===== src/rtl/fft_sm_seq_ctrl.sv =====
// Sequencer for a radix-2 FFT: bit-reversed load of the sample LUT into working
// memory, then issues every butterfly of every stage over a valid/ready handshake.
module fft_sm_seq_ctrl #(
  parameter int LOG2N  = 8,
  parameter int LUT_AW = 10,
  parameter int DATA_W = 32
) (
  input  logic              clk,
  input  logic              rst,
  input  logic              start,
  output logic [LUT_AW-1:0] lut_n,
  input  logic [DATA_W-1:0] lut_x_re,
  output logic              mem_we,
  output logic [LOG2N-1:0]  mem_addr,
  output logic [DATA_W-1:0] mem_wdata,
  output logic              bf_valid,
  input  logic              bf_ready,
  output logic [LOG2N-1:0]  bf_a_addr,
  output logic [LOG2N-1:0]  bf_b_addr,
  output logic [LOG2N-2:0]  bf_tw_idx,
  output logic [3:0]        bf_stage,
  output logic              busy,
  output logic              done
);

  typedef enum logic [1:0] {IDLE, LOAD, COMPUTE, DONE} state_t;

  state_t           state_reg, state_next;
  logic [LOG2N:0]   k_reg, k_next;
  logic [3:0]       s_reg, s_next;
  logic [LOG2N-2:0] j_reg, j_next;

  logic             mem_we_reg, bf_valid_reg, busy_reg, done_reg;
  logic [LOG2N-1:0] bf_a_reg, bf_b_reg;
  logic [LOG2N-2:0] bf_tw_reg;
  logic [3:0]       bf_stage_reg;

  logic [LOG2N-1:0] k_rev;
  logic [LOG2N-1:0] j_ext, pos_mask, pos_v, grp_v, a_v, b_v;
  logic [LOG2N-2:0] tw_v;

  always_ff @(posedge clk or posedge rst) begin
    if (rst) begin
      state_reg <= IDLE;
      k_reg     <= '0;
      s_reg     <= '0;
      j_reg     <= '0;
    end else begin
      state_reg <= state_next;
      k_reg     <= k_next;
      s_reg     <= s_next;
      j_reg     <= j_next;
    end
  end

  always_comb begin
    state_next = state_reg;
    k_next     = k_reg;
    s_next     = s_reg;
    j_next     = j_reg;
    case (state_reg)
      IDLE: begin
        if (start) begin
          state_next = LOAD;
          k_next     = '0;
        end
      end
      LOAD: begin
        k_next = k_reg + 1'b1;
        if (&k_reg[LOG2N-1:0]) begin
          state_next = COMPUTE;
          k_next     = '0;
          s_next     = '0;
          j_next     = '0;
        end
      end
      COMPUTE: begin
        if (bf_ready) begin
          if (&j_reg) begin
            j_next = '0;
            if (s_reg == 4'(LOG2N-1)) state_next = DONE;
            else                      s_next     = s_reg + 1'b1;
          end else begin
            j_next = j_reg + 1'b1;
          end
        end
      end
      default: state_next = IDLE;
    endcase
  end

  // Butterfly addressing for the upcoming (s, j) so the bf_* outputs can be registered.
  always_comb begin
    j_ext    = {1'b0, j_next};
    pos_mask = ~({LOG2N{1'b1}} << s_next);
    pos_v    = j_ext & pos_mask;
    grp_v    = j_ext >> s_next;
    a_v      = ((grp_v << s_next) << 1) | pos_v;
    b_v      = a_v + ({{(LOG2N-1){1'b0}}, 1'b1} << s_next);
    tw_v     = (LOG2N-1)'(pos_v << (4'(LOG2N-1) - s_next));
  end

  always_ff @(posedge clk or posedge rst) begin
    if (rst) begin
      mem_we_reg   <= 1'b0;
      bf_valid_reg <= 1'b0;
      busy_reg     <= 1'b0;
      done_reg     <= 1'b0;
      bf_a_reg     <= '0;
      bf_b_reg     <= '0;
      bf_tw_reg    <= '0;
      bf_stage_reg <= '0;
    end else begin
      mem_we_reg   <= (state_next == LOAD);
      bf_valid_reg <= (state_next == COMPUTE);
      busy_reg     <= (state_next == LOAD) || (state_next == COMPUTE);
      done_reg     <= (state_next == DONE);
      if (state_next == COMPUTE) begin
        bf_a_reg     <= a_v;
        bf_b_reg     <= b_v;
        bf_tw_reg    <= tw_v;
        bf_stage_reg <= s_next;
      end else begin
        bf_a_reg     <= '0;
        bf_b_reg     <= '0;
        bf_tw_reg    <= '0;
        bf_stage_reg <= '0;
      end
    end
  end

  genvar gi;
  generate
    for (gi = 0; gi < LOG2N; gi++) begin : g_bitrev
      assign k_rev[gi] = k_reg[LOG2N-1-gi];
    end
  endgenerate

  // mem_we_reg mirrors state LOAD, so it also gates the LOAD-only outputs to zero elsewhere.
  assign lut_n     = mem_we_reg ? LUT_AW'(k_reg) : '0;
  assign mem_we    = mem_we_reg;
  assign mem_addr  = mem_we_reg ? k_rev : '0;
  assign mem_wdata = mem_we_reg ? lut_x_re : '0;
  assign bf_valid  = bf_valid_reg;
  assign bf_a_addr = bf_a_reg;
  assign bf_b_addr = bf_b_reg;
  assign bf_tw_idx = bf_tw_reg;
  assign bf_stage  = bf_stage_reg;
  assign busy      = busy_reg;
  assign done      = done_reg;

endmodule


===== config.mk =====
export PLATFORM = ihp-sg13g2
export DESIGN_NAME = fft_sm_seq_ctrl
export DESIGN_NICKNAME = d
export VERILOG_FILES = /design/src/rtl/fft_sm_seq_ctrl.sv
export SDC_FILE = /design/constraint.sdc
export NUM_CORES = 1
export LEC_CHECK = 0
export ABC_AREA = 1
export ABC_CLOCK_PERIOD_IN_PS = 1700
export BUFFER_PORTS_ARGS = -buffer_cell sg13g2_buf_2
export CAP_MARGIN = 20
export CORE_ASPECT_RATIO = 0.9
export CORE_MARGIN = 22
export CORE_UTILIZATION = 48
export CTS_BUF_LIST = sg13g2_buf_8
export CTS_CLUSTER_SIZE = 4
export DETAILED_ROUTE_END_ITERATION = 10
export PLACE_DENSITY = 0.77
export SYNTH_ARGS = -nofsm -noshare
export SYNTH_HDL_FRONTEND = slang
export SYNTH_SLANG_ARGS = --single-unit

===== constraint.sdc =====
create_clock -name clk -period 1.7 [get_ports clk]
set_input_delay 0.34 -clock clk [delete_from_list [all_inputs] [get_ports clk]]
set_output_delay 0.34 -clock clk [all_outputs]
set_load 0.03 [all_outputs]

===== ihp-sg13g2_excerpts/config.mk =====
# From ihp-sg13g2/config.mk (excerpt)
# The design's config.mk overrides what is set with ?=.
export DONT_USE_CELLS += \
sg13g2_lgcp_1 \
sg13g2_sighold \
sg13g2_slgcp_1 \
sg13g2_dfrbp_2
export IO_PLACER_V ?= Metal2
export IO_PLACER_H ?= Metal3
export MIN_ROUTING_LAYER    ?= Metal2
export MAX_ROUTING_LAYER    ?= Metal5

===== ihp-sg13g2_excerpts/tech.lef =====
# From ihp-sg13g2/lef/sg13g2_tech.lef (excerpt)
LAYER Metal1
  TYPE ROUTING ;
  DIRECTION HORIZONTAL ;
  PITCH 0.42 ;
  WIDTH 0.16 ;
END Metal1
LAYER Metal2
  TYPE ROUTING ;
  DIRECTION VERTICAL ;
  PITCH 0.48 ;
  WIDTH 0.20 ;
END Metal2
LAYER Metal3
  TYPE ROUTING ;
  DIRECTION HORIZONTAL ;
  PITCH 0.42 ;
  WIDTH 0.20 ;
END Metal3
LAYER Metal4
  TYPE ROUTING ;
  DIRECTION VERTICAL ;
  PITCH 0.48 ;
  WIDTH 0.20 ;
END Metal4
LAYER Metal5
  TYPE ROUTING ;
  DIRECTION HORIZONTAL ;
  PITCH 0.42 ;
  WIDTH 0.20 ;
END Metal5
# From ihp-sg13g2/lef/sg13g2_stdcell.lef (excerpt)
SITE CoreSite
  CLASS CORE ;
  SIZE 0.48 BY 3.78 ;
END CoreSite

===== ihp-sg13g2_excerpts/setRC.tcl =====
# From ihp-sg13g2/setRC.tcl (excerpt)
# kohm/um and pF/um, for estimates until the routed wires are extracted.
set_layer_rc -layer Metal2 -resistance 2.53519E-03 -capacitance 1.69121E-04
set_layer_rc -layer Metal3 -resistance 1.54329E-03 -capacitance 1.82832E-04
set_layer_rc -layer Metal4 -resistance 6.31424E-04 -capacitance 1.66454E-04
set_layer_rc -layer Metal5 -resistance 6.84051E-04 -capacitance 8.57431E-05
set_wire_rc -signal -resistance 2.07259E-03 -capacitance 1.73072E-04
set_wire_rc -clock -resistance 2.48603E-03 -capacitance 1.44812E-04

===== ihp-sg13g2_excerpts/cells.lib =====
/* Excerpt of the cell library that the flow read, with its values unchanged. Cells: for some kinds
   of gate, the type with the most instances after synthesis of the first run. Some cells of the
   worst setup path after layout of the first run are included. Some of that path's arcs have their
   delay table, with only the index points near the path's slews and loads. Other cells, attributes
   and tables are omitted. */
/* ihp-sg13g2/lib/sg13g2_stdcell_typ_1p20V_25C.lib */
library (sg13g2_stdcell_typ_1p20V_25C) {
  delay_model : table_lookup;
  capacitive_load_unit (1,pf);
  leakage_power_unit : "1pW";
  time_unit : "1ns";
  voltage_unit : "1V";
  nom_temperature : 25;
  nom_voltage : 1.2;
  operating_conditions (sg13g2_stdcell_typ_1p20V_25C) {
    process : 1;
    temperature : 25;
    voltage : 1.2;
  }
  lu_table_template (TIMING_DELAY_7x7ds1) {
    variable_1 : input_net_transition;
    variable_2 : total_output_net_capacitance;
  }
  cell (sg13g2_buf_1) {
    area : 7.2576;
    pin (X) {
      direction : "output";
      function : "A";
      max_capacitance : 0.3;
      timing () {
        related_pin : "A";
        timing_sense : positive_unate;
        timing_type : combinational;
        cell_rise (TIMING_DELAY_7x7ds1) {
          index_1 ("0.0186, 0.0966");
          index_2 ("0.001, 0.0234");
          values ( \
            "0.0497009, 0.115315", \
            "0.0829743, 0.149228" \
          );
        }
      }
    }
    pin (A) {
      direction : "input";
      capacitance : 0.00226339;
    }
  }
  cell (sg13g2_dfrbpq_1) {
    area : 48.9888;
    cell_leakage_power : 510.516;
    pin (Q) {
      direction : "output";
      function : "IQ";
      max_capacitance : 0.3;
      timing () {
        related_pin : "CLK";
        timing_sense : non_unate;
        timing_type : rising_edge;
        cell_fall (TIMING_DELAY_7x7ds1) {
          index_1 ("0.0186, 0.0966");
          index_2 ("0.001, 0.0234, 0.039");
          values ( \
            "0.154285, 0.209118, 0.243731", \
            "0.191894, 0.246853, 0.281603" \
          );
        }
      }
    }
    pin (CLK) {
      direction : "input";
      capacitance : 0.00276968;
    }
    pin (D) {
      direction : "input";
      capacitance : 0.00141962;
    }
    pin (RESET_B) {
      direction : "input";
      capacitance : 0.00508666;
    }
    ff (IQ,IQN) {
      clear : "RESET_B'";
      clocked_on : "CLK";
      next_state : "D";
    }
  }
  cell (sg13g2_inv_1) {
    area : 5.4432;
    cell_leakage_power : 63.0032;
    pin (Y) {
      direction : "output";
      function : "!(A)";
      max_capacitance : 0.3;
      timing () {
        related_pin : "A";
        timing_sense : negative_unate;
        timing_type : combinational;
        cell_fall (TIMING_DELAY_7x7ds1) {
          index_1 ("0.0186, 0.0966, 0.174");
          index_2 ("0.001, 0.0234");
          values ( \
            "0.0198838, 0.0721482", \
            "0.0396842, 0.11785", \
            "0.0504068, 0.151895" \
          );
        }
      }
    }
    pin (A) {
      direction : "input";
      capacitance : 0.00286745;
    }
  }
  cell (sg13g2_nand2_1) {
    area : 7.2576;
    cell_leakage_power : 81.2456;
    pin (Y) {
      direction : "output";
      function : "!(A*B)";
      max_capacitance : 0.3;
      timing () {
        related_pin : "A";
        timing_sense : negative_unate;
        timing_type : combinational;
        cell_rise (TIMING_DELAY_7x7ds1) {
          index_1 ("0.0186, 0.0966, 0.174");
          index_2 ("0.001, 0.0234, 0.039");
          values ( \
            "0.022718, 0.0868603, 0.130096", \
            "0.0437056, 0.129513, 0.174291", \
            "0.0541793, 0.163308, 0.213434" \
          );
        }
        cell_fall (TIMING_DELAY_7x7ds1) {
          index_1 ("0.0186, 0.0966, 0.174");
          index_2 ("0.001, 0.0234");
          values ( \
            "0.0301493, 0.124142", \
            "0.0529312, 0.165599", \
            "0.0657727, 0.201198" \
          );
        }
      }
    }
    pin (A) {
      direction : "input";
      capacitance : 0.00288593;
    }
    pin (B) {
      direction : "input";
      capacitance : 0.00297812;
    }
  }
  cell (sg13g2_nand2_2) {
    area : 10.8864;
    pin (Y) {
      direction : "output";
      function : "!(A*B)";
      max_capacitance : 0.6;
      timing () {
        related_pin : "A";
        timing_sense : negative_unate;
        timing_type : combinational;
        cell_rise (TIMING_DELAY_7x7ds1) {
          index_1 ("0.0186, 0.0966");
          index_2 ("0.001, 0.0468");
          values ( \
            "0.0204448, 0.0866931", \
            "0.0389719, 0.129352" \
          );
        }
      }
    }
    pin (A) {
      direction : "input";
      capacitance : 0.00559162;
    }
    pin (B) {
      direction : "input";
      capacitance : 0.00571313;
    }
  }
  cell (sg13g2_nor2_2) {
    area : 10.8864;
    pin (Y) {
      direction : "output";
      function : "!(A+B)";
      max_capacitance : 0.3;
      timing () {
        related_pin : "A";
        timing_sense : negative_unate;
        timing_type : combinational;
        cell_rise (TIMING_DELAY_7x7ds1) {
          index_1 ("0.0186, 0.0966, 0.174");
          index_2 ("0.001, 0.0234");
          values ( \
            "0.0393946, 0.106203", \
            "0.0627281, 0.136898", \
            "0.0745904, 0.16073" \
          );
        }
      }
    }
    pin (A) {
      direction : "input";
      capacitance : 0.00580332;
    }
    pin (B) {
      direction : "input";
      capacitance : 0.00560432;
    }
  }
}

After elaboration in Yosys (flattened, before gate mapping)
Cells that the tools add are included.

cells by class
  multipliers = 0
  div/mod/pow operators = 0
  mux-type cells = 25
  magnitude comparators = 0
  bitwise gates (word level) = 3
  equality and inequality tests = 7
  shifts and indexed selects = 5
  add/subtract/negate cells = 5
  reductions and logical operators = 6

operators by type and width
  operator                                                           number
  32-bit two-way mux                                                 1
  7-bit two-way mux                                                  4
  9-bit two-way mux                                                  3
  8-bit two-way mux                                                  3
  4-bit two-way mux                                                  5
  9-bit one-hot mux with 2 select lines                              1
  8-bit by 4-bit left shift with 7-bit output                        2
  7-bit one-hot mux with 2 select lines                              1
  2-bit two-way mux                                                  5
  9-bit by 1-bit adder with 9-bit output, second input constant      1
  8-bit adder                                                        1
  7-bit by 8-bit bitwise AND with 8-bit output                       1
  8-bit NOT                                                          1
  8-bit OR                                                           1
  4-bit one-hot mux with 2 select lines                              1
  8-bit AND reduction                                                1
  1-bit by 4-bit left shift with 8-bit output, first input constant  1
  8-bit by 4-bit left shift with 8-bit output, first input constant  1
  7-bit by 4-bit >> shifter with 8-bit output                        1
  7-bit by 1-bit adder with 7-bit output, second input constant      1
  7-bit AND reduction                                                1
  2-bit == test, second input constant                               3
  2-bit one-hot mux with 3 select lines                              1
  4-bit by 1-bit adder with 4-bit output, second input constant      1
  other kinds (8)                                                    9

word-level totals
  latch bits = 0
  input port bits = 36
  output and inout port bits = 81
  ROM bits = 0
  memories = 0
  logic and storage cells = 63
  bits in registers = 53
  memory bits (writable) = 0

Depth between registers and ports, before layout
Gate-level depths: netlist of the first run.

  depth after elaboration = 11
  depth in mapped cells = 22
  gate-level depth less buffers = 22

Least setup slack after synthesis of the first run
OpenSTA, ideal clock, no wires.

  kind = input port to flip-flop
  start = in bf_ready
  end = reg bf_b_reg[7], in the netlist bf_b_addr[7]
  setup slack = -0.088 ns
  buffers on the path = 0
  data required time = 1.582 ns
  library setup time = 0.118 ns
  data arrival time = 1.670 ns
  cell stages on the path = 18
  cells stage by stage = nand2_1 > nor2_1 > inv_1 > nor2_1 > a21oi_1 > nand2_1 > nand2b_1 > nor2_1 > nand3_1 > nand2_1 > nor2b_2 > nand2_2 > nand3_1 > nand2_1 > nand2_1 > nand2_1 > nand2_1 > nand2_1

on the way
  cells in the longest elaborated chain, start to end = 8
  elaborated cells between the ends (all ways) = 16
  classes of those cells = 1 x add/sub; 1 x eq/ne; 4 x shift; 7 x mux; 3 x bitwise

ends and longest elaborated chain
  item                                                                 line  source
  from (decl)                                                          17    input logic bf_ready,
  parallel branches: the longest is 7 deep, another holds 8-bit adder  n/a
  8-bit two-way mux *                                                  118   if (state_next == COMPUTE) begin
  to (signal assigned)                                                 120   bf_b_reg <= b_v;
  to (decl)                                                            34    logic [LOG2N-1:0] bf_a_reg, bf_b_reg;

Mark *: on every way between the ends.
A chain may end at the register's enable or synchronous reset.

Worst setup path in the final report of the first run
  start = reg state_reg[0]
  end = reg bf_b_reg[3], in the netlist bf_b_addr[3]

on the way
  cells in the longest elaborated chain, start to end = 8
  elaborated cells between the ends (all ways) = 21
  classes of those cells = 1 x add/sub; 3 x eq/ne; 4 x shift; 9 x mux; 3 x bitwise; 1 x reduce/logical

ends and longest elaborated chain
  item                                                                 line  source
  from (decl)                                                          28    state_t state_reg, state_next;
  from (signal assigned)                                               49    state_reg <= state_next;
  parallel branches: the longest is 7 deep, another holds 8-bit adder  n/a
  8-bit two-way mux *                                                  118

Marks and branches as above.

The excerpt's cells in the synthesized netlist of the first run
instances and area
  cell                           number  total area (sq um)
  nand2_1                        118     856.4
  inv_1                          93      506.2
  dfrbpq_1                       53      2,596.4
  buf_1                          16      116.1
  nand2_2                        5       54.4
  nor2_2                         2       21.8
  types not in the excerpt (20)  171     1,551.1
  all cells                      458     5,702.4

Cell delays on the worst setup path of the routed design of the first run
Extracted parasitics: loads include the wires, and delays are computed at the effective capacitance, not at the whole load.

launch
  kind = flip-flop to flip-flop
  clock arrival at the launching flip-flop = 0.1730 ns

arcs
  cell      arc     edges       input wire delay (ns)  input slew (ns)  output load (pF)  arc delay (ns)  output arrival (ns)
  dfrbpq_1  CLK->Q  rise->fall  0.0000                 0.0281           0.0060            0.1712          0.3442
  inv_1     A->Y    fall->rise  0.0001                 0.0280           0.0118            0.0551          0.3994
  nand2_2   A->Y    rise->fall  0.0001                 0.0554           0.0141            0.0690          0.4685
  nor2_2    A->Y    fall->rise  0.0003                 0.0574           0.0148            0.0943          0.5630
  nand3_1   A->Y    rise->fall  0.0003                 0.0805           0.0110            0.1286          0.6919
  nor2_2    A->Y    fall->rise  0.0002                 0.1165           0.0080            0.0898          0.7819
  inv_1     A->Y    rise->fall  0.0001                 0.0581           0.0110            0.0590          0.8410
  nor3_2    C->Y    fall->rise  0.0001                 0.0463           0.0123            0.1062          0.9473
  nand2b_2  A_N->Y  rise->rise  0.0002                 0.1115           0.0159            0.1348          1.0823
  buf_1     A->X    rise->rise  0.0001                 0.0505           0.0105            0.0912          1.1736
  nand3_1   B->Y    rise->fall  0.0002                 0.0518           0.0047            0.0873          1.2611
  nand2_1   A->Y    fall->rise  0.0000                 0.0710           0.0149            0.0855          1.3467
  nor2_1    A->Y    rise->fall  0.0002                 0.0769           0.0064            0.0608          1.4077
  nor2_2    B->Y    fall->rise  0.0001                 0.0400           0.0100            0.0657          1.4735
  nand3_1   A->Y    rise->fall  0.0001                 0.0602           0.0107            0.1191          1.5927
  nand3_1   A->Y    fall->rise  0.0001                 0.1122           0.0036            0.0618          1.6546
  nand2_1   A->Y    rise->fall  0.0000                 0.0466           0.0093            0.0757          1.7303
  nand2_1   A->Y    fall->rise  0.0001                 0.0666           0.0094            0.0646          1.7950
  nand2_2   A->Y    rise->fall  0.0001                 0.0594           0.0092            0.0585          1.8537
  nand2_2   A->Y    fall->rise  0.0001                 0.0448           0.0105            0.0421          1.8960
  nand2_2   A->Y    rise->fall  0.0001                 0.0357           0.0066            0.0452          1.9413

at the end point
  data arrival time = 1.9414 ns
  data required time = 1.7592 ns
  setup slack = -0.1822 ns

==> out/results.txt, run 1 <==
The final clock period utilization by the worst path is 111%. The tools report the max-cap violation count as 0. The endpoint of the most critical register-to-register path was bf_b_addr[3]. Measured along the x axis, the die boundary spans 159 um. The share of layout cells above drive strength 1 is 33.0%.

The register with the most flip-flops in the layout has 9 of them. The tools report the global route total overflow as 0. Startpoint-to-endpoint class of the critical path: reg2reg. The synthesis warning total was 1; the die area was 23400 sq um. The startpoint identified for the worst register-to-register timing path is state_reg[0]. The worst setup path is captured at a flip-flop.

The first detailed-routing pass ran for 4 iterations. The net count of the finished layout is 759. The number of synthesized register bits came out at 53. After synthesis, flip-flops and latches occupy 45.5% of the total area. The logs give 12.5 mm for the HPWL after detailed placement and 0 for the diode insertion count for antenna repair.

The tools report the number of cells in the design after placement as 681. The tools report the via count of the first global-routing pass as 3541. Worst-margin pin slew: 0.248 ns.

Once placement finished, the instance area stood at 7600 sq um. The peak fanout along the critical path was 3; the number of cells traversed by the worst hold path was 2. The maximum buffer depth of the clock tree was 2; the first-pass GRT wire length was 23.4 mm.

Once the floorplan was initialized, standard cells occupied 48.7% of the core. The detailed router finished its first iteration with 278 violations. The logs give 0 for the hold violation count in the final report and 8430 sq um for the cell area after layout. Tracing the worst setup path back leads to its startpoint at state_reg[0].

The total standard cell area after synthesis was 5700 sq um. Dividing the detail-routed wire length by the instance count gives 22.6 um. The tightest hold path in the finished design has a slack of 0.265 ns.

Leaving out fill and tap cells, the most frequent cells in the layout are sg13g2_buf_1, sg13g2_buf_2, sg13g2_inv_1. In this run the remaining antenna-violating nets after routing total 0. The slowest stage of the critical path is the sg13g2_dfrbpq_1 cell.

In this run the power density over the cells is 384 nW/um^2. The peak ir drop on the vdd network is 25.1 mV, and the final-report max-slew violation count is 0. The area inside the core boundary is 11700 sq um. The floorplan has 27 rows. On the final layout, the worst clock skew is 0.00773 ns. The filler cell count is 539, and the number of unique standard cell types used by synthesis is 26. The run finished, with violations left. Via total after detailed routing: 3870. The checks that failed: negative setup slack. In this run, CTS created clock tree buffers numbering 9.

For this run, the share of the core covered by cells in the final layout is 72.0%. After synthesis, the mean cell area works out to 12.5 sq um. The clock insertion delay at the later pin of the skew report was 0.18 ns; the max-fanout violation count was 0.

The startpoint identified for the worst hold timing path is k_reg[8]. In the post-synthesis netlist, the biggest area contributors are sg13g2_dfrbpq_1, sg13g2_nand2_1, sg13g2_inv_1. Measured against its own limit, the worst slew margin works out to 90.1%. The tools report the nature of the critical path startpoint as a flip-flop. The number of cells on the worst reg-to-reg path came out at 20. The count of input and output buffers works out to 115. After clock tree synthesis, the clock-pin slew on the worst setup and hold paths is 0.03 ns.

At the worst endpoint, the arrival time is 1.94 ns. The largest single stage delay on the critical path is 0.17 ns. The leading cell type in the layout, fill and taps excluded is sg13g2_buf_1.

The CTS root buffer is sg13g2_buf_8. The number of tapcells is 0. Across every metal layer, demand over resource in global routing totals 8.79%.

Setup slack on the worst reg-to-reg path comes out at -0.18 ns. The path category of the worst min-delay check was reg2reg. The signal on the critical path passes through inv_1 > nand2_2 > nor2_2 > nand3_1 > nor2_2 > inv_1 > nor3_2 > nand2b_2 > buf_1 > nand3_1 > nand2_1 > nor2_1 > nor2_2 > nand3_1 > nand3_1 > nand2_1 > nand2_1 > nand2_2 > nand2_2 > nand2_2. STA puts the critical path data required time at 1.76 ns. Synthesis produced 458 cells. The clock drives 53 sinks. The post-route non-filler standard cell count was 728; the floorplan die height was 147 um.

TritonCTS built the clock tree. The number of placed I/O pins is 117. The detailed-route vias per instance came out at 5.32.

Setup repair after global routing could not meet its margin everywhere. The tools report the setup slack of the critical path after layout as -0.182 ns. The run gives 0.266 uW as the leakage component of the power. The placer's final routability congestion estimate was 0.632. Entering global routing, the biggest net connects 9 pins. Cell type contributing the most total cell area after synthesis: sg13g2_dfrbpq_1.

For this run, design rule violations remaining after detail routing come to 0. The clock tree synthesis step divided the H-tree into 3 levels. Derived from the worst setup path, the maximum achievable clock frequency is 0.531 GHz. OpenSTA, run right after detailed placement, puts the worst setup slack at -0.309 ns. The area fraction of the dominant cell type after synthesis was 45.5%; the relative area change from synthesis to final layout was 47.8%. The total routed wirelength was 16.4 mm. The number of antenna violations at the first check in global routing was 0. For hold timing, the worst endpoint is k_reg[8]. The final critical delay including setup and external delays works out to 1.88 ns. Synthesis produced a netlist with a net count of 494. For the number of endpoints failing setup at the final stage, the log shows 19.
critical path: cells and delay by family, from the launching register on:
family / cells / cell delay, ns
flip-flops: 1 / 0.17
buffers and inverters: 3 / 0.21
AND/OR/NAND/NOR: 17 / 1.40
area by class of cell:
class	count	area, sq um	share of cell area [%]
timing repair buffer	274	2350	27.9
tie	1	7.26	0.0861
multi-input combinational	288	2670	31.7
inverter	96	546	6.48
clock inverter	7	38.1	0.452
clock buffer	9	212	2.52
sequential	53	2610	30.9
Yosys cell counts:
library cell	number
sg13g2_dfrbpq_1	53
sg13g2_inv_2	3
sg13g2_nand4_1	2
sg13g2_buf_1	16
sg13g2_and2_1	4
sg13g2_a21oi_1	19
sg13g2_o21ai_1	19
sg13g2_and3_1	1
sg13g2_inv_1	93
sg13g2_a21oi_2	3
sg13g2_nor3_1	8
sg13g2_buf_2	1
sg13g2_nand2b_1	5
sg13g2_nand2_2	5
sg13g2_nor2b_2	2
sg13g2_nand3_1	40
sg13g2_a22oi_1	6
sg13g2_a21o_1	2
sg13g2_nor2_2	2
sg13g2_nor2_1	43
sg13g2_tielo	1
sg13g2_nor3_2	2
sg13g2_nand2_1	118
sg13g2_nand2b_2	1
sg13g2_buf_4	3
sg13g2_nor2b_1	6
per-layer routing:
| metal | track usage [%] | vias to the layer above | routed length, um |
|---|---|---|---|
| Metal2 | 21.9 | 1698 | 8000 |
| Metal4 | 0.218 | 4 | 1130 |
| Metal1 | - | 1976 | - |
| Metal3 | 14.1 | 192 | 7260 |
| Metal5 | 0 | - | 18 |
worst max path at each step:
stage / slack, ns / end / cells after the start
2_1_floorplan: -0.04 / bf_b_addr[7] / 18
3_3_place_gp: -0.21 / bf_b_addr[3] / 17
3_5_place_dp: -0.31 / bf_b_addr[3] / 20
4_1_cts: -0.11 / bf_b_addr[4] / 18
5_1_grt: -0.33 / bf_b_addr[3] / 19
6_report: -0.18 / bf_b_addr[3] / 20
cell families (layout without fill, tap and decap cells):
kind of cell    after synthesis  count (layout)  synth area share [%]
flops                        53              53                  45.5
compound gates               49              49                  8.40
other cells                   1               1                 0.127
simple gates                239             239                  33.7
buf+inv                     116             386                  12.2
metrics by stage:
stage | setup TNS, ns | total power (uW)
2_1_floorplan | -0.174 | 2260
3_3_place_gp | -3.00 | 2500
3_5_place_dp | -4.36 | 2520
4_1_cts | -1.15 | 3230
5_1_grt | -5.08 | 3360
6_report | -2.27 | 3240
power breakdown:
| part | total [uW] | switching, uW | internal (uW) |
|---|---|---|---|
| clock network | 710 | 308 | 402 |
| logic | 703 | 453 | 250 |
| registers | 1820 | 35.4 | 1790 |
| total | 3240 | 796 | 2440 |
timing repair:
item	in CTS	in global routing
endpoints found under the hold margin	0	0
hold buffers	0	0
setup buffers	14	26
resized for setup	29	54
setup endpoints to repair	19	27
pin swaps	24	31
Note: power is estimated with default switching activity, not from simulation.
==> run 2: changes to the inputs <==
--- a/config.mk
+++ b/config.mk
@@ -6,16 +6,16 @@
 export NUM_CORES = 1
 export LEC_CHECK = 0
 export ABC_AREA = 1
-export ABC_CLOCK_PERIOD_IN_PS = 1700
+export ABC_CLOCK_PERIOD_IN_PS = 1900
 export BUFFER_PORTS_ARGS = -buffer_cell sg13g2_buf_2
 export CAP_MARGIN = 20
 export CORE_ASPECT_RATIO = 0.9
 export CORE_MARGIN = 22
-export CORE_UTILIZATION = 48
+export CORE_UTILIZATION = 53
 export CTS_BUF_LIST = sg13g2_buf_8
 export CTS_CLUSTER_SIZE = 4
 export DETAILED_ROUTE_END_ITERATION = 10
-export PLACE_DENSITY = 0.77
+export PLACE_DENSITY = 0.8
 export SYNTH_ARGS = -nofsm -noshare
 export SYNTH_HDL_FRONTEND = slang
 export SYNTH_SLANG_ARGS = --single-unit
==> constraint.sdc (replaced) <==
create_clock -name clk -period 1.9 [get_ports clk]
set_input_delay 0.38 -clock clk [delete_from_list [all_inputs] [get_ports clk]]
set_output_delay 0.38 -clock clk [all_outputs]
set_load 0.03 [all_outputs]
==> run 2 against run 1 <==
  * The run still ends with negative setup slack unresolved
  * Critical endpoint is now bf_b_addr[2]
  * Clock skew decreased by 0.0043 ns
  * Non-clock buffer count decreased by 31
  * Combinational power decreased by 14%
  * Register-to-register slack improved by 0.10 ns
  * Critical path type is now in2reg
  * Largest power group unchanged
  * Clock power decreased by 14%
  * Worst hold slack improved by 0.014 ns
==> out/results.txt, run 2 (synthesis results as in run 1) <==
The run gives -0.08 ns (was -0.18 ns) as the slack of the worst reg-to-reg path. The run gives 3558 (was 3541) as the via count of the first global-routing pass. Global route total overflow: 0 (unchanged).

The run gives 2.06 ns (was 1.94 ns) as the signal arrival time at the worst endpoint. The total length of routed Metal4 wires was 990 um (was 1.13 mm); the cell internal power dissipation was 2150 uW (was 2440 uW). The startpoint-to-endpoint class of the critical path was in2reg (was reg2reg). The flow ran to the end, but the final reports show violations. The clock transition at the register clock pins on the worst setup and hold paths after CTS works out to 0.03 ns (about the same). The number of cells in the design after placement was 655 (was 681).

The beginning of the worst register-to-register path was k_reg[0] (was state_reg[0]). The run gives 0.00338 ns (was 0.00773 ns) as the clock skew. The share of layout cells above drive strength 1 was 29.0% (was 33.0%). The tools report the number of buffers inserted during clock tree synthesis as 9 (unchanged). The peak ir drop on the vdd network was 8.36 mV (was 25.1 mV); the maximum buffer depth of the clock tree was 2 (unchanged).

The worst-margin pin slew was 0.227 ns (was 0.248 ns). Violated checks: negative setup slack (unchanged). The tools report the first-pass GRT wire length as 22.8 mm (was 23.4 mm). The hold violation count in the final report is 0 (unchanged), and the clock insertion delay at the later pin of the skew report is 0.18 ns (about the same).

After layout, the worst path uses 106% of the clock period. Total routed wirelength: 15.8 mm (was 16.4 mm). The max-cap violation count was 0 (unchanged); the number of cells on the worst reg-to-reg path was 17 (was 20). Setup slack of the critical path after layout: -0.108 ns (was -0.182 ns).

The relative area change from synthesis to final layout was 40.2% (was 47.8%); the diode insertion count for antenna repair was 0 (unchanged). Placed cell area: 7340 sq um (was 7600 sq um). The run gives 3726 (was 3870) as the via total after detailed routing. The count of input and output buffers was 115 (unchanged); the global routing usage summed across all routing layers was 9.23% (was 8.79%). The peak fanout along the critical path came out at 7 (was 3). The endpoint of the most critical register-to-register path was bf_b_addr[2] (was bf_b_addr[3]). The filler cell count was 436 (was 539); the chip width was 153 um (was 159 um). The number of antenna violations at the first check in global routing was 0 (unchanged); the Metal3 wire length was 7.47 mm (was 7.26 mm). For the post-route antenna net violation count, the log shows 0 (unchanged).

Most frequent cells in the layout: sg13g2_buf_2, sg13g2_buf_1, sg13g2_nand2_1 (was sg13g2_buf_1, sg13g2_buf_2, sg13g2_inv_1). TritonCTS built the clock tree. The area inside the core boundary is 10300 sq um (was 11700 sq um), and the maximum achievable frequency is 0.498 GHz.

For the largest net degree at the start of global routing, the log shows 9 (unchanged). The number of tapcells is 0 (unchanged). The number of design-rule violations left by the first detailed-router iteration is 295 (was 278), and the final net count is 728 (was 759). The cell area after layout came out at 7990 sq um (was 8430 sq um). The number of clock sinks seen by CTS is 53 (unchanged), and the standard-cell row count is 25 (was 27). The leading cell type in the layout, fill and taps excluded was sg13g2_buf_2 (was sg13g2_buf_1). The number of placed I/O pins was 117 (unchanged); the HPWL after detailed placement was 12.3 mm (was 12.5 mm). The share of total power consumed by net switching came out at 24.3% (was 24.6%). Setup repair after global routing could not meet its margin everywhere. The flip-flop count of the largest register, all copies and words added works out to 9 (unchanged).

Nature of the critical path startpoint: an input pin (was a flip-flop). Die area: 21800 sq um (was 23400 sq um). The tools report the CTS root buffer as sg13g2_buf_8 (unchanged). The post-route non-filler standard cell count is 693 (was 728). The detailed-route vias per instance was 5.38 (was 5.32); the initial cell density of the core was 55.4% (was 48.7%). The tools report the worst setup path endpoint as bf_b_addr[2] (was bf_b_addr[3]). The logs give 2570 sq um (was 2670 sq um) for the area used by multi-input combinational logic and 57.2% (was 56.3%) for the part of the total power dissipated in sequential elements. The run gives 21.2% (was 21.7%) as the fraction of power consumed by combinational cells. For the required time of the worst setup path, the log shows 1.96 ns (was 1.76 ns). For the number of endpoints failing setup at the final stage, the log shows 12 (was 19). The logs give 4 (unchanged) for the first-pass iteration count of the detailed router and 21.6% (was 21.9%) for the clock share of power. The average detailed-routed wire length per instance was 22.8 um (was 22.6 um); the worst-case headroom to the max-slew limit was 90.9% (was 90.1%). The total negative setup slack is -0.827 ns (was -2.27 ns). For the final-report max-slew violation count, the log shows 0 (unchanged). The path category of the worst min-delay check is reg2reg (unchanged). The Metal2 layer wirelength in the final routing was 7.30 mm (was 8.00 mm); the leakage component of the power was 0.205 uW (was 0.266 uW).

The floorplan die height came out at 142 um (was 147 um). The max-fanout violation count came out at 0 (unchanged). The hold buffer count at cts is 0 (unchanged), and the final critical delay including setup and external delays is 2.01 ns.

For the deepest level of the CTS H-tree, the log shows 3 (unchanged). The placer's final routability congestion estimate is 0.650 (was 0.632), and the power density over the cells is 356 nW/um^2 (was 384 nW/um^2). The reported net switching power came out at 693 uW (was 796 uW).

The source of the critical timing path is bf_ready (was state_reg[0]). The sequential cell area is 2600 sq um (was 2610 sq um). The tools report the critical path endpoint category as a flip-flop (unchanged). The tools report the total DRC errors in the routed layout as 0 (unchanged).
run 2: changes by cell type in the layout (fill, tap and decap cells not counted), sizes merged:
cell,delta
buf,-31
inv,-4
run 2: through the flow:
| stage | utilization (%) | hold WS, ns | setup WS, ns | total power [uW] |
|---|---|---|---|---|
| floorplan | - | 0.246 | 0.0719 | 2020 |
| global placement | 71.3 | 0.257 | -0.126 | 2210 |
| detailed placement | 71.3 | 0.267 | -0.177 | 2230 |
| CTS | 74.6 | 0.277 | 0.00374 | 2850 |
| global route | 77.6 | 0.289 | -0.275 | 2960 |
| finish | 77.6 | 0.279 | -0.108 | 2850 |
run 2: layer usage:
layer   up-vias  share of wire (%)  global-route usage [%]
Metal1     1902                  -                       -
Metal2     1651                 46                    22.0
Metal3      171                 47                    15.7
Metal4        2                6.3                       0
Metal5        -              0.032                       0
run 2: how the worst min path moves through the flow:
stage / to / cells after the start / slack, ns / start
global placement: k_reg[8] / 2 / 0.26 / k_reg[8]
detailed placement: k_reg[8] / 2 / 0.27 / k_reg[8]
finish: k_reg[8] / 2 / 0.28 / k_reg[8]
CTS: k_reg[8] / 2 / 0.28 / k_reg[8]
floorplan: k_reg[8] / 2 / 0.25 / k_reg[8]
global route: k_reg[8] / 2 / 0.29 / k_reg[8]
run 2: repair_timing:
| action | CTS | global route |
|---|---|---|
| hold endpoints to repair | 0 | 0 |
| pin swaps | 6 | 23 |
| setup endpoints to repair | 17 | 20 |
| setup buffers | 11 | 15 |
| resized for setup | 3 | 54 |
run 2: worst max-delay path, cell delays in order:
cell	delay, ns
sg13g2_buf_2	0.06
sg13g2_nand2_1	0.08
sg13g2_nor3_1	0.13
sg13g2_nand4_1	0.16
sg13g2_o21ai_1	0.20
sg13g2_nand2_2	0.16
sg13g2_nor2_2	0.20
sg13g2_nand3_1	0.16
sg13g2_nand2_2	0.06
sg13g2_nor2b_2	0.05
sg13g2_nand3_1	0.09
sg13g2_buf_1	0.10
sg13g2_nand3_1	0.08
sg13g2_a21oi_2	0.08
sg13g2_nand2b_1	0.07
run 2: layout make-up:
cell class	count	share of cell area (%)
multi-input cells	288	32.1
repair buffers	243	25.7
flip-flops and latches	53	32.5
clock inverters	3	0.204
clock buffers	9	2.66
inverters	96	6.74
tie cells	1	0.0908
run 2: power by group through the flow:
stage / logic [uW] / registers (uW) / clock network (uW)
2_1_floorplan: 377 / 1640 / 0
3_3_place_gp: 570 / 1630 / 0
3_5_place_dp: 590 / 1640 / 0
4_1_cts: 595 / 1620 / 627
5_1_grt: 661 / 1630 / 662
6_report: 604 / 1630 / 614
==> run 3: changes to the inputs <==
--- a/config.mk
+++ b/config.mk
@@ -5,7 +5,6 @@
 export SDC_FILE = /design/constraint.sdc
 export NUM_CORES = 1
 export LEC_CHECK = 0
-export ABC_AREA = 1
 export ABC_CLOCK_PERIOD_IN_PS = 1900
 export BUFFER_PORTS_ARGS = -buffer_cell sg13g2_buf_2
 export CAP_MARGIN = 20
@@ -15,7 +14,7 @@
 export CTS_BUF_LIST = sg13g2_buf_8
 export CTS_CLUSTER_SIZE = 4
 export DETAILED_ROUTE_END_ITERATION = 10
-export PLACE_DENSITY = 0.8
+export PLACE_DENSITY = 0.81
 export SYNTH_ARGS = -nofsm -noshare
 export SYNTH_HDL_FRONTEND = slang
 export SYNTH_SLANG_ARGS = --single-unit
==> run 3 against run 2 <==
  * The run now ends clean
  * Setup slack better by 0.21 ns
  * Critical path type is now reg2reg
  * Power down 4.3%
  * Fmax up 12%
  * Combinational power down 17%
  * Non-clock buffer count down 84
  * Clock skew about the same
  * Final cell count down 27%
  * First-iteration DRC count down 51%
  * Via count down 20%
  * Critical path depth down 4
  * Count of clock-buffer cells in the layout unchanged
==> out/results.txt, run 3 <==
The flow ran to the end, and the final reports show no timing, DRC or antenna violations. For the total DRC errors in the routed layout, the log shows 0 (unchanged). Most common cell in the synthesized netlist: sg13g2_dfrbpq_1 (was sg13g2_nand2_1). Number of antenna violations at the first check in global routing: 0 (unchanged). The tools report the HPWL after detailed placement as 11.0 mm (was 12.3 mm). The number of cells on the worst reg-to-reg path was 11 (was 17). Sequential cell area fraction in the yosys report: 46.4% (was 45.5%). The largest net degree at the start of global routing came out at 9 (unchanged).

The worst setup path endpoint was bf_b_addr[6] (was bf_b_addr[2]). The first-pass iteration count of the detailed router is 4 (unchanged). The standard-cell row count came out at 25 (unchanged).

Slack of the worst reg-to-reg path: 0.11 ns (was -0.08 ns). The final critical delay including setup and external delays was 1.79 ns (was 2.01 ns); the deepest level of the CTS H-tree was 3 (unchanged). The required time of the worst setup path was 1.94 ns (was 1.96 ns).

The tools report the nature of the critical path startpoint as a flip-flop (was an input pin). The logs give 19.7 mm (was 22.8 mm) for the first-pass GRT wire length and 0.653 (was 0.650) for the placer's final routability congestion estimate. The critical path endpoint category was a flip-flop (unchanged). The run gives 146 (was 295) as the number of design-rule violations left by the first detailed-router iteration. The logs give 21600 sq um (was 21800 sq um) for the die area and 0 (unchanged) for the max-cap violation count.

The tools report the total negative setup slack as 0 ns (was -0.827 ns). The CTS root buffer was sg13g2_buf_8 (unchanged). Setup repair after global routing left no endpoint under its margin. The net count after synthesis was 401 (was 494); the worst-margin pin slew was 0.290 ns (was 0.227 ns).

TritonCTS built the clock tree. The beginning of the worst register-to-register path was j_reg[3] (was k_reg[0]). The run gives 0 (unchanged) as the number of tapcells. The signal arrival time at the worst endpoint is 1.83 ns (was 2.06 ns), and the clock skew is 0.00314 ns (was 0.00338 ns). The via total after detailed routing came out at 2984 (was 3726). The cell type contributing the most total cell area after synthesis was sg13g2_dfrbpq_1 (unchanged). Most frequent cells in the layout: sg13g2_buf_2, sg13g2_dfrbpq_1, sg13g2_and2_1 (was sg13g2_buf_2, sg13g2_buf_1, sg13g2_nand2_1).

The clock transition at the register clock pins on the worst setup and hold paths after CTS is 0.03 ns (about the same), and the number of buffers inserted during clock tree synthesis is 9 (unchanged). The number of endpoints failing setup at the final stage was 0 (was 12). The run gives 0 (unchanged) as the global route total overflow.

The max-fanout violation count was 0 (unchanged). The synthesis warning total is 1 (unchanged), and the final net count is 541 (was 728). Total standard cell area after synthesis: 5600 sq um (was 5700 sq um).

Startpoint-to-endpoint class of the critical path: reg2reg (was in2reg). The final clock period utilization by the worst path was 94.4% (was 106%). The peak ir drop on the vdd network is 17.7 mV (was 8.36 mV), and the cell area after layout is 6890 sq um (was 7990 sq um). The logs give 10200 sq um (was 10300 sq um) for the area inside the core boundary and 0.17 ns (was 0.18 ns) for the clock insertion delay at the later pin of the skew report. For the worst-case headroom to the max-slew limit, the log shows 88.4% (was 90.9%). Most instantiated cells after synthesis: sg13g2_dfrbpq_1, sg13g2_and2_1, sg13g2_nor2_1, sg13g2_nand2_1, sg13g2_o21ai_1 (was sg13g2_nand2_1, sg13g2_inv_1, sg13g2_dfrbpq_1, sg13g2_nor2_1, sg13g2_nand3_1). The initial cell density of the core was 54.8% (was 55.4%); the cell count after synthesis was 365 (was 458).

The tools report the number of placed I/O pins as 117 (unchanged). For the total routed wirelength, the log shows 13.2 mm (was 15.8 mm). The tools report the source of the critical timing path as j_reg[3] (was bf_ready). Hold violation count in the final report: 0 (unchanged).

Path category of the worst min-delay check: reg2reg (unchanged). The sequential cell area is 2600 sq um (about the same), and the number of synthesized register bits is 53 (unchanged). Floorplan die height: 141 um (was 142 um). The chip width was 152 um (was 153 um); the area fraction of the dominant cell type after synthesis was 46.4% (was 45.5%).

The leading cell type in the layout, fill and taps excluded is sg13g2_buf_2 (unchanged). The tools report the area used by multi-input combinational logic as 2530 sq um (was 2570 sq um). For the maximum achievable frequency, the log shows 0.558 GHz (was 0.498 GHz).

The most common flop cell mapped by yosys was sg13g2_dfrbpq_1 (unchanged). The average size of a mapped cell is 15.3 sq um (was 12.5 sq um), and the count of input and output buffers is 115 (unchanged). The number of clock sinks seen by CTS is 53 (unchanged), and the peak fanout along the critical path is 7 (unchanged). Final-report max-slew violation count: 0 (unchanged).

The detailed-route vias per instance works out to 5.90 (was 5.38). The total chip power is 2720 uW (was 2850 uW). Maximum buffer depth of the clock tree: 2 (unchanged).

For the leakage component of the power, the log shows 0.246 uW (was 0.205 uW). The flip-flop count of the largest register, all copies and words added is 9 (unchanged), and the relative area change from synthesis to final layout is 23.1% (was 40.2%). The number of unique standard cell types used by synthesis is 37 (was 26), and the via count of the first global-routing pass is 2839 (was 3558).

Power density over the cells: 395 nW/um^2 (was 356 nW/um^2). The average detailed-routed wire length per instance came out at 26.1 um (was 22.8 um). For the post-route antenna net violation count, the log shows 0 (unchanged).

Dominant cells by area after synthesis: sg13g2_dfrbpq_1, sg13g2_and2_1, sg13g2_nor2_1 (was sg13g2_dfrbpq_1, sg13g2_nand2_1, sg13g2_inv_1). The global routing usage summed across all routing layers is 8.23% (was 9.23%), and the share of layout cells above drive strength 1 is 28.7% (was 29.0%). The filler cell count was 523 (was 436). The endpoint of the most critical register-to-register path was bf_b_addr[6] (was bf_b_addr[2]). The run gives 0 (unchanged) as the diode insertion count for antenna repair. Placed cell area: 6640 sq um (was 7340 sq um).
-- run 3: cell count changes after synthesis, sizes merged, moves of 4 or more --
cell    change
nand3      -19
a22oi       +6
buf        +10
and3        +4
o21ai       +4
nor4        +8
inv        -72
and2       +45
a21o        +6
mux2        +6
nand4       +7
nand2      -98
nand2b      +4
nor2       -11
-- run 3: what timing repair did --
item                                    CTS  global route
endpoints found under the setup margin    0             4
hold buffers                              0             0
setup buffers                             0             1
endpoints found under the hold margin     0             0
resized for setup                         0             2
-- run 3: layout make-up --
| class | count | share of cell area [%] |
|---|---|---|
| Multi-Input combinational cell | 257 | 36.7 |
| Sequential cell | 53 | 37.7 |
| Clock inverter | 3 | 0.237 |
| Timing Repair Buffer | 159 | 19.9 |
| Clock buffer | 9 | 3.08 |
| Tie cell | 1 | 0.105 |
| Inverter | 24 | 2.26 |
-- run 3: logic make-up after synthesis --
family / Yosys count / synth area share (%)
multiplexers: 7 / 2.63
AO/OA/AOI/OAI: 66 / 11.9
flip-flops: 53 / 46.4
other: 1 / 0.130
AND/OR/NAND/NOR: 180 / 29.4
XOR/XNOR: 4 / 1.04
buffers and inverters: 54 / 8.46
-- run 3: per-stage QoR --
stage	hold WS [ns]	util (%)	instances	setup WS, ns
after floorplan	0.253	-	365	0.352
after global placement	0.267	65.1	493	0.0962
after detailed placement	0.277	65.1	493	0.0854
after CTS	0.286	67.3	505	0.142
after global routing	0.301	67.5	506	0.0110
final	0.280	67.5	506	0.107
-- run 3: where the power goes --
group	total, uW	internal [uW]	switching [uW]
logic	499	186	313
clock network	615	353	261
registers	1610	1570	36.8
total	2720	2110	611
-- run 3: worst min path at each step --
stage | startpoint | to | slack [ns] | depth (start not counted)
floorplan | k_reg[8] | k_reg[8] | 0.25 | 1
global placement | k_reg[8] | k_reg[8] | 0.27 | 1
detailed placement | k_reg[8] | k_reg[8] | 0.28 | 1
CTS | k_reg[8] | k_reg[8] | 0.29 | 1
global route | k_reg[8] | k_reg[8] | 0.30 | 1
finish | k_reg[8] | k_reg[8] | 0.28 | 1
-- run 3: worst max-delay path: stages, from the launching register on --
cell             delay (ns)
sg13g2_dfrbpq_1        0.25
sg13g2_nand3_1         0.18
sg13g2_buf_1           0.13
sg13g2_nor4_2          0.17
sg13g2_nand2_1         0.09
sg13g2_a22oi_1         0.15
sg13g2_inv_4           0.08
sg13g2_buf_1           0.14
sg13g2_nand3_1         0.07
sg13g2_a21oi_1         0.09
sg13g2_nor4_2          0.19
sg13g2_a21oi_1         0.11
-- run 3: layer usage --
metal / global-route usage, % / vias up / wire length [um]
Metal5: 0 / - / 12
Metal4: 0 / 6 / 536
Metal3: 14.4 / 111 / 6680
Metal2: 19.2 / 1323 / 5980
Metal1: - / 1544 / -
